**config.mk**
```make
export PLATFORM = ihp-sg13g2
export DESIGN_NAME = instr_mem_loader
export DESIGN_NICKNAME = d
export VERILOG_FILES = /design/src/rtl/instr_loader_pkg.sv /design/src/rtl/instr_mem_loader_byte_packer.sv /design/src/rtl/instr_mem_loader.sv
export SDC_FILE = /design/constraint.sdc
export NUM_CORES = 1
export LEC_CHECK = 0
export ABC_AREA = 1
export BUFFER_PORTS_ARGS = -buffer_cell sg13g2_buf_4
export CORE_ASPECT_RATIO = 0.8
export CORE_MARGIN = 35
export CORE_UTILIZATION = 51
export CTS_CLUSTER_DIAMETER = 50
export DETAILED_ROUTE_END_ITERATION = 8
export PLACE_DENSITY = 0.78
export SETUP_SLACK_MARGIN = 0.1
export SLEW_MARGIN = 20
export SYNTH_ARGS = -nofsm -noshare
export SYNTH_HDL_FRONTEND = slang
export SYNTH_HIERARCHICAL = 1
export SYNTH_SLANG_ARGS = --single-unit
```
**constraint.sdc**
```tcl
create_clock -name clk -period 1.3 [get_ports clk]
set_input_delay 0.195 -clock clk [delete_from_list [all_inputs] [get_ports clk]]
set_output_delay 0.195 -clock clk [all_outputs]
set_load 0.1 [all_outputs]
```
**src/rtl/instr_loader_pkg.sv**
```systemverilog
// Shared types and constants for the instruction-memory boot loader.
package instr_loader_pkg;

  typedef enum logic [1:0] {
    IDLE  = 2'd0,
    RECV  = 2'd1,
    WRITE = 2'd2,
    DONE  = 2'd3
  } loader_state_t;

  localparam int unsigned DEPTH_DEFAULT  = 128;
  localparam int unsigned BYTES_PER_WORD = 4;

endpackage

```
**src/rtl/instr_mem_loader_byte_packer.sv**
```systemverilog
// Little-endian byte-to-word packer: byte k of a word lands in bits [8k+7:8k].
// word_o is the word as it will look once the current byte is taken, so the
// caller can register a complete word on the same edge as the last byte.
module byte_packer
  import instr_loader_pkg::*;
(
  input  logic        clk,
  input  logic        reset,
  input  logic        accept_i,
  input  logic        clear_i,
  input  logic [7:0]  data_i,
  output logic [31:0] word_o,
  output logic        full_o
);

  logic [1:0]  cnt_q;
  logic [1:0]  cnt_d;
  logic [31:0] word_q;

  // Insert the incoming byte into the lane selected by the byte counter.
  always_comb begin
    word_o = word_q;
    unique case (cnt_q)
      2'd0:    word_o[7:0]   = data_i;
      2'd1:    word_o[15:8]  = data_i;
      2'd2:    word_o[23:16] = data_i;
      default: word_o[31:24] = data_i;
    endcase
    full_o = accept_i && (cnt_q == 2'(BYTES_PER_WORD - 1));
    cnt_d  = cnt_q + 2'd1;
  end

  // Byte counter and partial word; clear discards any partial word.
  always_ff @(posedge clk or posedge reset) begin
    if (reset) begin
      cnt_q  <= '0;
      word_q <= '0;
    end else if (clear_i) begin
      cnt_q  <= '0;
      word_q <= '0;
    end else if (accept_i) begin
      cnt_q  <= cnt_d;
      word_q <= word_o;
    end
  end

endmodule

```
**src/rtl/instr_mem_loader.sv**
```systemverilog
// Boot loader: streams bytes into 32-bit words and writes them to the
// instruction RAM, holding the core in reset until the load completes.
module instr_mem_loader
  import instr_loader_pkg::*;
#(
  parameter int unsigned DEPTH  = DEPTH_DEFAULT,
  parameter int unsigned ADDR_W = 7
) (
  input  logic            clk,
  input  logic            reset,
  input  logic            start,
  input  logic [ADDR_W:0] len,
  input  logic            byte_valid,
  input  logic [7:0]      byte_data,
  output logic            byte_ready,
  output logic            we,
  output logic [31:0]     wa,
  output logic [31:0]     wd,
  output logic            busy,
  output logic            done,
  output logic            cores_hold
);

  localparam logic [ADDR_W:0] DEPTH_W = (ADDR_W + 1)'(DEPTH);

  loader_state_t     state_q, state_d;
  logic [ADDR_W-1:0] word_idx_q;
  logic [ADDR_W:0]   count_q;
  logic [ADDR_W:0]   count_d;
  logic              we_q;
  logic [31:0]       wa_q;
  logic [31:0]       wd_q;

  logic              accept;
  logic              start_ok;
  logic              start_empty;
  logic              last_word;
  logic              pk_clear;
  logic [31:0]       pk_word;
  logic              pk_full;

  // Handshake, start qualification and end-of-load detection.
  always_comb begin
    accept      = byte_valid && byte_ready;
    start_empty = start && (len == '0) && ((state_q == IDLE) || (state_q == DONE));
    start_ok    = start && (len != '0) && ((state_q == IDLE) || (state_q == DONE));
    last_word   = ({1'b0, word_idx_q} == (count_q - 1'b1));
    pk_clear    = start_ok || (state_q == WRITE);
    count_d     = (len > DEPTH_W) ? DEPTH_W : len;
  end

  byte_packer u_packer (
    .clk      (clk),
    .reset    (reset),
    .accept_i (accept),
    .clear_i  (pk_clear),
    .data_i   (byte_data),
    .word_o   (pk_word),
    .full_o   (pk_full)
  );

  // State register.
  always_ff @(posedge clk or posedge reset) begin
    if (reset) state_q <= IDLE;
    else       state_q <= state_d;
  end

  // Next-state logic.
  always_comb begin
    state_d = state_q;
    unique case (state_q)
      IDLE, DONE: begin
        if (start_ok)         state_d = RECV;
        else if (start_empty) state_d = DONE;
      end
      RECV:  if (pk_full) state_d = WRITE;
      WRITE: state_d = last_word ? DONE : RECV;
      default: state_d = IDLE;
    endcase
  end

  // State-decoded outputs.
  always_comb begin
    byte_ready = (state_q == RECV);
    busy       = (state_q == RECV) || (state_q == WRITE);
    done       = (state_q == DONE);
    cores_hold = (state_q != DONE);
  end

  // Word index, latched length and registered write port.
  always_ff @(posedge clk or posedge reset) begin
    if (reset) begin
      word_idx_q <= '0;
      count_q    <= '0;
      we_q       <= 1'b0;
      wa_q       <= '0;
      wd_q       <= '0;
    end else begin
      we_q <= (state_q == RECV) && pk_full;
      if ((state_q == RECV) && pk_full) begin
        wa_q <= {{(32 - ADDR_W - 2){1'b0}}, word_idx_q, 2'b00};
        wd_q <= pk_word;
      end
      if (start_ok) begin
        word_idx_q <= '0;
        count_q    <= count_d;
      end else if ((state_q == WRITE) && !last_word) begin
        word_idx_q <= word_idx_q + 1'b1;
      end
    end
  end

  assign we = we_q;
  assign wa = wa_q;
  assign wd = wd_q;

endmodule
```
## After elaboration in Yosys (flattened, before gate mapping)

Index checks and enable logic that the tools add are counted.

- $add $sub $neg: 3
- Multiply operators: 0
- Divide/modulo/power cells: 0
- Order comparisons: 1
- Equal/unequal tests: 10
- Shift-type cells: 0
- Multiplexer cells: 16
- Bitwise gates (word level): 0
- Reduce and logical (&&, ||, !) cells: 21

Operator list:

| kind | count |
|---|---|
| $mux W32 | 2 |
| $mux W8 | 5 |
| $mux W7 | 2 |
| $mux W2 | 6 |
| $eq A2 B2 Y1 const B | 4 |
| $eq A7 B8 Y1 | 1 |
| $gt A8 B8 Y1 const B | 1 |
| $logic_and A1 B1 Y1 | 8 |
| $logic_not A8 Y1 | 1 |
| $reduce_bool A8 Y1 | 1 |
| $sub A8 B1 Y8 const B | 1 |
| $add A7 B1 Y7 const B | 1 |
| $pmux W2 S3 | 1 |
| $eq A2 B1 Y1 const B | 2 |
| $logic_not A2 Y1 | 2 |
| $reduce_bool A2 Y1 | 2 |
| $logic_or A1 B1 Y1 | 3 |
| $ne A3 B3 Y1 const B | 1 |
| $reduce_or A3 Y1 | 1 |
| $add A2 B1 Y2 const B | 1 |
| $ne A2 B1 Y1 const B | 1 |
| $ne A2 B2 Y1 const B | 1 |
| $reduce_and A2 Y1 | 1 |
| $reduce_or A2 Y1 | 1 |
| $logic_not A1 Y1 | 1 |

- Register bits after elaboration: 91
- Bits in latches: 0
- RAM bits: 0
- Bits in read-only memories: 0
- Bits of input ports: 20
- Output and inout port bits: 69
- Logic and storage cells: 59
- Memories: 0

## Logic depth before layout (Yosys ltp)

Gate-level depths: netlist (run 1).

- Depth in word-level cells: 6
- Gate-level depth with buffers: 12
- Mapped depth without buffers: 12

## Hierarchy

The synthesis (run 1) kept the hierarchy.

By module, submodules not included:

| module | times used | cells each | area each (µm²) | sequential area each (µm²) |
|---|---|---|---|---|
| instr_mem_loader | 1 | 279 | 4,889.8 | 2,792.4 |
| byte_packer | 1 | 271 | 3,601.6 | 1,665.6 |

## Least setup slack after synthesis (run 1)

Ideal clock, no wire load.

- Path kind: reg2reg
- Start: register state_q[1]
- End: register state_q[1]
- Setup time: 120 ps
- Data arrival time: 1,432 ps
- Data required time: 1,180 ps
- Path slack: -252 ps
- Stages on the path, launching flop included: 5
- Path buffers: 0
- Clock period less this slack: 1,552 ps
- Cells stage by stage: dfrbpq_1 nand2_1 inv_1 nand2b_1 nand2_1

- Longest elaborated chain between the ends: 5
- Elaborated cells between the ends (all ways): 15
- Those cells by class: 5 x eq/ne; 2 x mux; 8 x reduce/logical

RTL lines:

| element | line | text |
|---|---|---|
| from (decl) | instr_mem_loader.sv:26 | `loader_state_t state_q, state_d;` |
| from (signal assigned) | instr_mem_loader.sv:65 | `else state_q <= state_d;` |
| $eq A2 B2 Y1 (*) | -- |  |
| named net done | instr_mem_loader.sv:20 | `output logic done,` |
| $logic_or A1 B1 Y1 | instr_mem_loader.sv:45, instr_mem_loader.sv:46 |  |
| $logic_and A1 B1 Y1 (on tied branches) | instr_mem_loader.sv:46, instr_mem_loader.sv:45 |  |
| $mux W2 / $ne A3 B3 Y1 (equally long branches) | -- |  |
| $pmux W2 S3 / $reduce_and A2 Y1 (equally long branches) | -- |  |

The timed path passes the listed nets; every way through them passes the cells marked *.
A chain may end at the register's enable or synchronous reset.

## Worst setup path in the final report (run 1)

- Start: register count_q[0]
- End: register word_idx_q[6]

- Longest elaborated chain between the ends: 5

RTL lines:

| element | line | text |
|---|---|---|
| from (decl) | instr_mem_loader.sv:28 | `logic [ADDR_W:0] count_q;` |
| from (signal assigned) | instr_mem_loader.sv:106 | `count_q <= count_d;` |
| $sub A8 B1 Y8 | instr_mem_loader.sv:47 | `last_word = ({1'b0, word_idx_q} == (count_q - 1'b1));` |
| $eq A7 B8 Y1 | instr_mem_loader.sv:47 |  |
| $logic_not A1 Y1 | instr_mem_loader.sv:107 | `end else if ((state_q == WRITE) && !last_word) begin` |
| $logic_and A1 B1 Y1 | instr_mem_loader.sv:107 |  |
| $reduce_bool A2 Y1 (no line) | -- |  |
| to (signal assigned) | instr_mem_loader.sv:108 | `word_idx_q <= word_idx_q + 1'b1;` |
| to (decl) | instr_mem_loader.sv:27 | `logic [ADDR_W-1:0] word_idx_q;` |

Every way passes these cells.

==> results of run 1 <==
registers in the layout (all words and copies together) (netlist names):
| name | count |
|---|---|
| state_q | 2 |
| count_q | 8 |
| wa | 7 |
| word_idx_q | 7 |
| wd | 32 |
| we | 1 |
| u_packer/cnt_q | 2 |
| u_packer/word_q | 32 |
placed cells by master (no fill, tap or decap), types with 15 or more instances in the layout:
| cell type | netlist | layout |
|---|---|---|
| and2_1 | 16 | 16 |
| buf_1 | 31 | 39 |
| buf_16 | 0 | 16 |
| buf_2 | 2 | 18 |
| buf_4 | 2 | 69 |
| dfrbpq_1 | 91 | 87 |
| inv_1 | 41 | 42 |
| mux2_1 | 34 | 34 |
| nand2_1 | 197 | 188 |
| nand2_2 | 10 | 19 |
| nand3_1 | 47 | 47 |
| nor2_1 | 19 | 18 |
| o21ai_1 | 15 | 15 |
| tielo | 1 | 25 |
power breakdown:
group	total (mW)	internal, mW	switching, mW
sequential	5.86	5.42	0.443
combinational	6.02	2.00	4.03
clock	2.70	1.85	0.850
total	14.6	9.27	5.32
synthesized netlist by cell type (3+ instances only):
master / n
nand3_1: 47
mux2_1: 34
and2_1: 16
nor2_2: 8
nor2b_1: 3
o21ai_1: 15
nand2_2: 10
buf_8: 6
xnor2_1: 3
nand2b_1: 9
dfrbpq_1: 91
nand2_1: 197
buf_1: 31
inv_1: 41
a21oi_1: 3
nor2_1: 19
nor3_1: 6
per-stage QoR:
| step | instances | setup WS [ns] | area [um2] |
|---|---|---|---|
| after floorplan | 574 | -0.0560 | 8680 |
| after global placement | 646 | 0.0161 | 9660 |
| after detailed placement | 646 | -0.0118 | 9660 |
| after CTS | 679 | 0.0990 | 10600 |
| after global routing | 689 | -0.0533 | 10700 |
| final | 689 | 0.0579 | 10700 |
path summary, 6_finish.rpt:
kind	endpoint	startpoint
setup / recovery	word_idx_q[6]	count_q[0]
hold reg to reg	wa[2]	wa[2]
setup reg to reg	word_idx_q[6]	count_q[0]
max in group asynchronous	wa[4]	reset
min in group asynchronous	u_packer/word_q[30]	reset
hold / removal	count_q[2]	len[2]
what timing repair did:
action,in CTS,in global routing
gates resized for setup,14,20
setup buffers,11,10
hold endpoints to repair,0,0
pin swaps,8,9
setup endpoints to repair,63,72
metal layers:
layer | vias up | wire (um)
Metal5 | - | 0
Metal4 | 0 | 263
Metal3 | 63 | 8440
Metal1 | 2031 | -
Metal2 | 1770 | 9310
kinds of logic after synthesis:
kind of cell / after synthesis
AND/OR/NAND/NOR: 317
flip-flops: 91
buffers and inverters: 86
multiplexers: 34
AO/OA/AOI/OAI: 18
XOR/XNOR: 3
other: 1
worst register-to-register path: cells and delay by family (launching register included):
family | cells | stage delay (ns)
flip-flops | 1 | 0.19
AND/OR/NAND/NOR | 10 | 0.64
buffers and inverters | 3 | 0.29
cell type report:
type                            count  share of cell area
Sequential cell                    91               0.416
Multi-Input combinational cell    372               0.316
Timing Repair Buffer              134               0.153
Clock buffer                       17              0.0698
Inverter                           45              0.0259
Tie cell                           25              0.0169
Clock inverter                      5             0.00254
==> metrics.txt, run 1 <==
clk sinks 91; largest net degree at the start of global routing 17; Vias/cell 5.61; Multi-input gate area 3390 um2; element type at the critical path start register; failing checks max-fanout violations; skew final 0.0145 ns; Vias 3864; Port-buffer cells 63; max_cap viols 0; Routed WL about 18000 um; Max-slew headroom 0.905; ys flop type dfrbpq_1; core area ~16000 um2; Simple-Gate Fraction of Synth Area 0.297; R2R setup slack about 0.058 ns; Global Route Metal2 Usage 0.139; fin crit share 0.955; Tot GR Track Use 0.0597; starting density of the core 0.538; initial antenna violation count 0; share of post-route cells with drive strength above 1 0.225; cells after synthesis 550; Distinct cells, synth 25; site row count 29; measured slew at the worst slew-check pin 0.239 ns; WP buf/inv 3; Starting DRT DRC Count 154; Post-DRT Antenna Nets 0; R2R depth 13; Ant. Diodes 0; outcome finished, violations left; Fin. Hold Viols 0; sequential cell area 4470 um2; htree depth 4; post-synthesis xor/xnor area fraction 0.00513; cts bufs inserted 17; synthesized cell area between 8000 and 9000 um2; first-pass GRT wire length around 27000 um; top area cells in the synthesized netlist dfrbpq_1 52%, nand2_1 17%, mux2_1 7.3%; FMAX 805 MHz; clock latency on the worst-skew pair 0.30 ns; compound-gate portion of the synthesized area 0.0192; pins over their fanout limit 1; post-synth top area share 0.525; grt ovf 0; chip height 185 um; First-pass DRT Iterations 4; Peak VDD IR ~21 mV; post-synthesis sequential area ratio 0.525; clock-pin slew on the worst setup and hold paths 0.03 ns; Metal3 usage 0.103; most used cell along the critical path nand2_2; PwrDens ~1400 nW/um2; die footprint around 40000 um2; Final setup viols 0; hold depth 3; Hold Buf Count CTS 0; # nets final between 700 and 800; slowest stage delay, CP between 0.15 and 0.2 ns; post-DP HPWL approximately 14000 um; tap cells 0; P_leak 402 nW; YS warnings 4; Max Slew Vio Count 0; Worst Setup Path Type register to register; worst path arrival time 1.41 ns; setup TNS 0 ns; Design Power 14.6 mW; I/O pins 89; slowest stage cell, crit path dfrbpq_2; Post-route DRC 0; crit-path leading delay family simple AND/OR/NAND/NOR gates; root buf cell buf_8; cell taking the most area after synthesis dfrbpq_1; Max clock buf depth 2; HP Class input port to register; Crit Path Max Fanout 6; Die Width roughly 210 um; Final Core Density 0.680; number of global-route vias before repair 4020; RSZ-0062 raised after global routing yes; fill cell count 738; Final min period between 1 and 1.5 ns; TritonCTS clock tree done; routed len/inst 26.2 um; Worst EP required 1.47 ns; Worst path depth 13; area grow syn2layout 26.4%; final hold slack 0.0698 ns; Syn Area/Cell roughly 15 um2; GRT Max-Usage Layer Metal2; CP cell instances nor2_2 > nand3_1 > buf_2 > buf_1 > nand2_2 > nand2_2 > nand3_1 > nor2_2 > nand2_2 > nand2_2 > buf_8 > nand2_1 > nand2_1; largest family of logic cells by synthesized area simple AND/OR/NAND/NOR gates; multiplexer share of the synthesized area 0.0726; grt Metal4 use 0; Synth Register Bits approximately 90; Worst setup EP type register; Final GP Congestion 0.528
Note: power is estimated with default switching activity, not from simulation.
==> run 2, diff against run 1 <==
--- a/config.mk
+++ b/config.mk
@@ -5,7 +5,6 @@
 export SDC_FILE = /design/constraint.sdc
 export NUM_CORES = 1
 export LEC_CHECK = 0
-export ABC_AREA = 1
 export BUFFER_PORTS_ARGS = -buffer_cell sg13g2_buf_4
 export CORE_ASPECT_RATIO = 0.8
 export CORE_MARGIN = 35
==> metrics.txt, run 2 <==
Vias/cell 6.02 (+7.4%); R2R depth 7 (-6); TritonCTS clock tree done; Final min period 1.37 ns (+0.124 ns); Internal 9.65 mW (+4.1%); RSZ-0062 raised after global routing yes; Port-buffer cells 63 (unchanged); HP Class input port to register; Commonest cells post-synth 95 x mux2_1, 91 x dfrbpq_1, 40 x nand2_1; core area 15800 um2 (unchanged); sequential cell area 4460 um2 (about the same); Post-Layout Inst Area 11200 um2 (+3.9%); top area cells in the synthesized netlist dfrbpq_1 53%, mux2_1 20%, nor2b_1 4.1%; starting density of the core 0.537 (-0.000575); area grow syn2layout 31.5%; failing checks max-fanout violations, negative setup slack; max_cap viols 0 (unchanged); cell taking the most area after synthesis dfrbpq_1; clock share of power 0.194 (+0.009); root buf cell buf_8; Starting DRT DRC Count 172 (+12%); fin crit share 1.05 (+0.0956); Post-DRT Antenna Nets 0 (unchanged); skew final 0.0108 ns (-0.00371 ns); worst path arrival time 1.52 ns (+0.11 ns); Sw Share 0.337 (-0.0275); post-DP HPWL 14100 um (-1.2%); Syn Area/Cell 19.5 um2 (+26%); clock latency on the worst-skew pair 0.30 ns (about the same); first-pass GRT wire length 27600 um (+2.4%); Routed WL 18700 um (+3.8%); Ant. Diodes 0 (unchanged); I/O pins 89 (unchanged); Worst EP required 1.45 ns (-0.02 ns); Setup WS post-layout -0.0664 ns (-0.124 ns); hold depth 3 (unchanged); cells after synthesis 436 (-21%); PwrDens 1310 nW/um2 (-4.0%); Distinct cells, synth 34 (+36%); share of total power in sequential cells 0.400 (-0.002); Final setup viols 8 (+8); number of global-route vias before repair 3828 (-4.8%); clock-pin slew on the worst setup and hold paths 0.03 ns (about the same); die footprint 39700 um2 (about the same); Die Width 214 um (about the same); grt ovf 0 (unchanged); element type at the critical path start register; Multi-input gate area 3550 um2 (+4.6%); Peak VDD IR 16.5 mV (-20%); Crit Path Max Fanout 5 (-1); Fin. Hold Viols 0 (unchanged); cts bufs inserted 17 (unchanged); P_leak 396 nW (-1.6%); # nets final 600 (-15%); FMAX 732 MHz (-9.1%); most common cell after layout, fill and taps aside mux2_1; pins over their fanout limit 1 (unchanged); Final GP Congestion 0.524 (-0.80%); share of post-route cells with drive strength above 1 0.234 (+0.00944); Tot GR Track Use 0.0620 (+0.00227); First-pass DRT Iterations 4 (unchanged); Combinational Power Share 0.406 (-0.007); Worst setup EP type register; total net switching power 4.91 mW (-7.7%); Max Slew Vio Count 0 (unchanged); Metal4 routed WL 302 um (+15%); chip height 185 um (about the same); site row count 29 (unchanged); Metal3 WL 8460 um (+0.24%); Metal2 WL 9930 um (+6.6%); Synth Register Bits 91 (unchanged); Max clock buf depth 2 (unchanged); ys flop type dfrbpq_1; post-synthesis sequential area ratio 0.526 (+0.000573); routed len/inst 31.5 um (+21%); clk sinks 91 (unchanged); initial antenna violation count 0 (unchanged); most frequent cells in the layout 95 x mux2_1, 89 x dfrbpq_1, 68 x buf_4; Vias 3571 (-7.6%); pre-CTS setup slack -0.117 ns (-0.105 ns); Hold Buf Count CTS 0 (unchanged); tap cells 0 (unchanged); Post-route DRC 0 (unchanged); measured slew at the worst slew-check pin 0.295 ns (+0.0564 ns); fill cell count 655 (-11%); Max-slew headroom 0.882 (-0.0225); outcome finished, violations left; synthesized cell area 8480 um2 (-0.11%); YS warnings 4 (unchanged); Worst Setup Path Type register to register; post-synth top area share 0.526 (+0.000573); largest net degree at the start of global routing 17 (unchanged); Post-DP Area 9800 um2 (+1.5%); top-count cell post-synth mux2_1; htree depth 4 (unchanged)
## run 2: changes by cell type in the layout (fill, tap and decap cells not counted), moves of 14 or more
cell	before	now
buf_1	39	53
mux2_1	34	95
nand2_2	19	5
nand3_1	47	5
inv_1	42	15
nor2b_1	2	37
nand2_1	188	38
## run 2: logic make-up after synthesis
logic type	Yosys count	synth area share
compound gates	50	0.0599
other cells	1	0.000856
flops	91	0.526
buf+inv	58	0.0584
mux	95	0.203
xor+xnor	6	0.0103
simple gates	135	0.142
## run 2: path summary, 6_finish.rpt
check,start,endpoint,slack (ns)
setup / recovery,count_q[1],word_idx_q[4],-0.07
hold / removal,len[4],count_q[4],0.08
setup reg to reg,count_q[1],word_idx_q[4],-0.07
hold reg to reg,wa[8],wa[8],0.29
max in group asynchronous,reset,wd[26],0.70
min in group asynchronous,reset,u_packer/word_q[13],0.18
## run 2: area by class of cell
type,instances,share of cell area
clock buffers,27,0.0737
clock inverters,5,0.00244
inverters,13,0.00716
multi-input cells,286,0.318
flip-flops and latches,91,0.400
tie cells,25,0.0163
repair buffers,146,0.182
## run 2: timing repair
action	4_1_cts	5_1_grt
pin swaps	8	5
setup endpoints to repair	46	68
setup buffers	8	4
gates resized for setup	12	39
## run 2: power groups by stage
stage / combinational, mW / sequential [mW] / clock (mW)
detailed placement: 5.63 / 5.84 / 0
floorplan: 2.63 / 7.43 / 0
global placement: 5.53 / 5.82 / 0
global route: 6.22 / 5.92 / 2.94
CTS: 5.72 / 5.83 / 2.85
finish: 5.90 / 5.83 / 2.82
## run 2: routing by layer
layer / GRT usage / part of all wire / vias up
Metal1: - / - / 1817
Metal2: 0.150 / 0.53 / 1696
Metal3: 0.103 / 0.45 / 58
Metal4: 0 / 0.016 / 0
Metal5: 0 / 0 / -
## run 2: worst max-delay path: stages, from the launching register on
cell and delay (ns):
dfrbpq_1 0.18, nor4_2 0.21, a21o_1 0.16, nand3_1 0.12, nor4_2 0.15, buf_2 0.14, nand2_2 0.10, a221oi_1 0.17
## run 2: per-stage QoR
stage	utilization	hold WS (ns)	std cells	total power [mW]	setup TNS, ns
floorplan	-	0.276	460	10.1	-14.91
global placement	0.621	0.277	549	11.3	-0.300
detailed placement	0.621	0.282	549	11.5	-3.20
CTS	0.682	0.0662	589	14.4	-0.247
global route	0.706	0.0789	593	15.1	-0.958
finish	0.706	0.0784	593	14.6	-0.293
==> run 3, diff against run 2 <==
--- a/config.mk
+++ b/config.mk
@@ -8,7 +8,7 @@
 export BUFFER_PORTS_ARGS = -buffer_cell sg13g2_buf_4
 export CORE_ASPECT_RATIO = 0.8
 export CORE_MARGIN = 35
-export CORE_UTILIZATION = 51
+export CORE_UTILIZATION = 49
 export CTS_CLUSTER_DIAMETER = 50
 export DETAILED_ROUTE_END_ITERATION = 8
 export PLACE_DENSITY = 0.78
@@ -16,5 +16,4 @@
 export SLEW_MARGIN = 20
 export SYNTH_ARGS = -nofsm -noshare
 export SYNTH_HDL_FRONTEND = slang
-export SYNTH_HIERARCHICAL = 1
 export SYNTH_SLANG_ARGS = --single-unit
==> metrics.txt, run 3 <==
outcome finished, violations left; failing checks max-fanout violations; Post-Layout Cell Count 549 (-7.4%); Post-route DRC 0 (unchanged); most common cell after layout, fill and taps aside dfrbpq_1; root buf cell buf_4; Post-Layout Inst Area 9030 um2 (-19%); top area cells in the synthesized netlist dfrbpq_1 58%, mux2_1 9.5%, nand2_1 6.9%; grt ovf 0 (unchanged); Max Slew Vio Count 0 (unchanged); Port-buffer cells 63 (unchanged); RSZ-0062 raised after global routing yes; Final GP Congestion 0.555 (+6.0%); Syn Area/Cell 17.8 um2 (-8.4%); Post-DP Area 8310 um2 (-15%); Multi-input gate area 2570 um2 (-28%); clock latency on the worst-skew pair 0.34 ns (+0.04 ns); Tot GR Track Use 0.0568 (-0.00513); clock-pin slew on the worst setup and hold paths 0.04 ns (about the same); Worst Hold End wd[25]; tap cells 0 (unchanged); first-pass GRT wire length 23100 um (-16%); Worst R2R End word_idx_q[1]; max_cap viols 0 (unchanged); First-pass DRT Iterations 4 (unchanged); fin crit share 0.976 (-0.0753); core area 13700 um2 (-13%); Worst EP required 1.52 ns (+0.07 ns); sequential cell area 4080 um2 (-8.7%); measured slew at the worst slew-check pin 0.239 ns (-0.0559 ns); FMAX 788 MHz (+7.7%); Worst Setup Path Type register to register; RR Startpoint count_q[0]; Starting DRT DRC Count 179 (+4.1%); CP cell instances nor4_2 > nand2b_1 > mux2_1 > or2_2 > buf_8 > a22oi_1 > o21ai_1; Vias/cell 5.75 (-4.5%); cell count after placement 504 (-8.2%); P_leak 359 nW (-9.4%); initial antenna violation count 0 (unchanged); Crit Path Max Fanout 4 (-1); Largest register FFs 32; Routed WL 15300 um (-18%); top-count cell post-synth dfrbpq_1; Peak VDD IR 13.8 mV (-16%); skew final 0.00398 ns (-0.00680 ns); Fin. Hold Viols 0 (unchanged); cts bufs inserted 17 (unchanged); Final setup viols 0 (-8); chip height 177 um (-4.3%); fill cell count 635 (-3.1%); final hold slack 0.0312 ns (-0.0472 ns); post-synth top area share 0.576 (+0.0504); Synth Register Bits 83 (-8.8%); htree depth 4 (unchanged); PwrDens 1270 nW/um2 (-2.9%); Min-Delay Startpoint byte_data[1]; pins over their fanout limit 1 (unchanged); slowest stage delay, CP 0.21 ns (about the same); Vias 3156 (-12%); Final min period 1.27 ns (-0.0979 ns); Commonest cells post-synth 83 x dfrbpq_1, 67 x nand2_1, 37 x buf_1, 37 x mux2_1, 35 x o21ai_1; Max clock buf depth 2 (unchanged); slowest stage cell, crit path nor4_2; hold depth 3 (unchanged); I/O pins 89 (unchanged); worst path arrival time 1.49 ns (-0.03 ns); starting density of the core 0.517 (-0.0208); post-DP HPWL 12100 um (-14%); post-synthesis sequential area ratio 0.576 (+0.0504); routed len/inst 27.8 um (-12%); number of global-route vias before repair 3259 (-15%); cell taking the most area after synthesis dfrbpq_1; YS warnings 1 (-3); # nets final 558 (-7.0%); R2R depth 7 (unchanged); cells after synthesis 396 (-9.2%); share of post-route cells with drive strength above 1 0.220 (-0.0140); Worst setup EP type register; HP Class input port to register; die footprint 36200 um2 (-8.8%); area grow syn2layout 27.9%; Post-DRT Antenna Nets 0 (unchanged); largest net degree at the start of global routing 17 (unchanged); Distinct cells, synth 29 (-15%); Design Power 11.5 mW (-21%); clk sinks 83 (-8.8%); most frequent cells in the layout 78 x dfrbpq_1, 68 x buf_4, 66 x nand2_1; synthesized cell area 7060 um2 (-17%); R2R setup slack 0.03 ns (+0.10 ns); Ant. Diodes 0 (unchanged); site row count 27 (-6.9%); TritonCTS clock tree done; Die Width 204 um (-4.7%); element type at the critical path start register; ys flop type dfrbpq_1; Max-slew headroom 0.905 (+0.0223)
run 3: changes by cell type after synthesis, sizes merged, moves of 4 or more:
cell | previous run | this run
a21o | 5 | 1
nor2b | 38 | 2
inv | 13 | 21
and2 | 7 | 3
dfrbpq | 91 | 83
mux2 | 95 | 37
nand2 | 43 | 67
o21ai | 18 | 35
a21oi | 17 | 31
nand2b | 15 | 26
nor3 | 2 | 6
run 3: metrics by stage:
stage          setup TNS [ns]  setup WS [ns]   util
2_1_floorplan               0         0.0395      -
3_3_place_gp           -0.162        -0.0422  0.608
3_5_place_dp           -0.363        -0.0735  0.608
4_1_cts                     0         0.0356  0.650
5_1_grt                -0.354        -0.0755  0.661
6_report                    0         0.0315  0.661
run 3: repair_timing:
item	in CTS	in global routing
pin swaps	12	7
endpoints found under the setup margin	51	79
resized for setup	7	25
setup buffers	13	2
hold buffers	0	0
run 3: layer usage:
metal	routed length (um)	global-route usage	share of wire	vias to the layer above
Metal1	-	-	-	1639
Metal2	7690	0.136	0.50	1439
Metal3	7190	0.0957	0.47	78
Metal4	382	0	0.025	0
Metal5	0	0	0	-
run 3: logic make-up (layout without fill, tap and decap cells):
logic type	after synthesis	count (layout)	synth area share
buffers and inverters	65	194	0.0655
flip-flops	83	83	0.576
multiplexers	37	37	0.0951
AND/OR/NAND/NOR	132	132	0.156
other	1	25	0.00103
AO/OA/AOI/OAI	74	74	0.0984
XOR/XNOR	4	4	0.00822
run 3: final cells by class:
class / instances / area share
sequential: 83 / 0.451
multi-input combinational: 247 / 0.284
timing repair buffer: 143 / 0.180
clock buffer: 17 / 0.0434
tie: 25 / 0.0201
inverter: 21 / 0.0133
clock inverter: 13 / 0.00783
run 3: worst max-delay path by stage:
stage	start	slack (ns)	endpoint	depth (start not counted)
finish	count_q[0]	0.03	word_idx_q[1]	7
global route	count_q[0]	-0.08	word_idx_q[5]	7
CTS	count_q[1]	0.04	word_idx_q[5]	8
detailed placement	len[2]	-0.07	word_idx_q[5]	8
global placement	len[2]	-0.04	word_idx_q[5]	8
floorplan	state_q[1]	0.04	word_idx_q[0]	9
run 3: worst max-delay path: cells and delay by family, from the launching register on:
| family | cells | cell delay (ns) |
|---|---|---|
| buffers and inverters | 1 | 0.09 |
| AOI/OAI and AO/OA | 2 | 0.15 |
| and+or+nand+nor | 3 | 0.54 |
| DFF | 1 | 0.19 |
| muxes | 1 | 0.18 |
run 3: report_power, final:
part	total, mW	switching (mW)	internal (mW)
Clock	1.63	0.674	0.958
Sequential	5.19	0.390	4.80
Combinational	4.63	3.05	1.58
Total	11.5	4.11	7.34
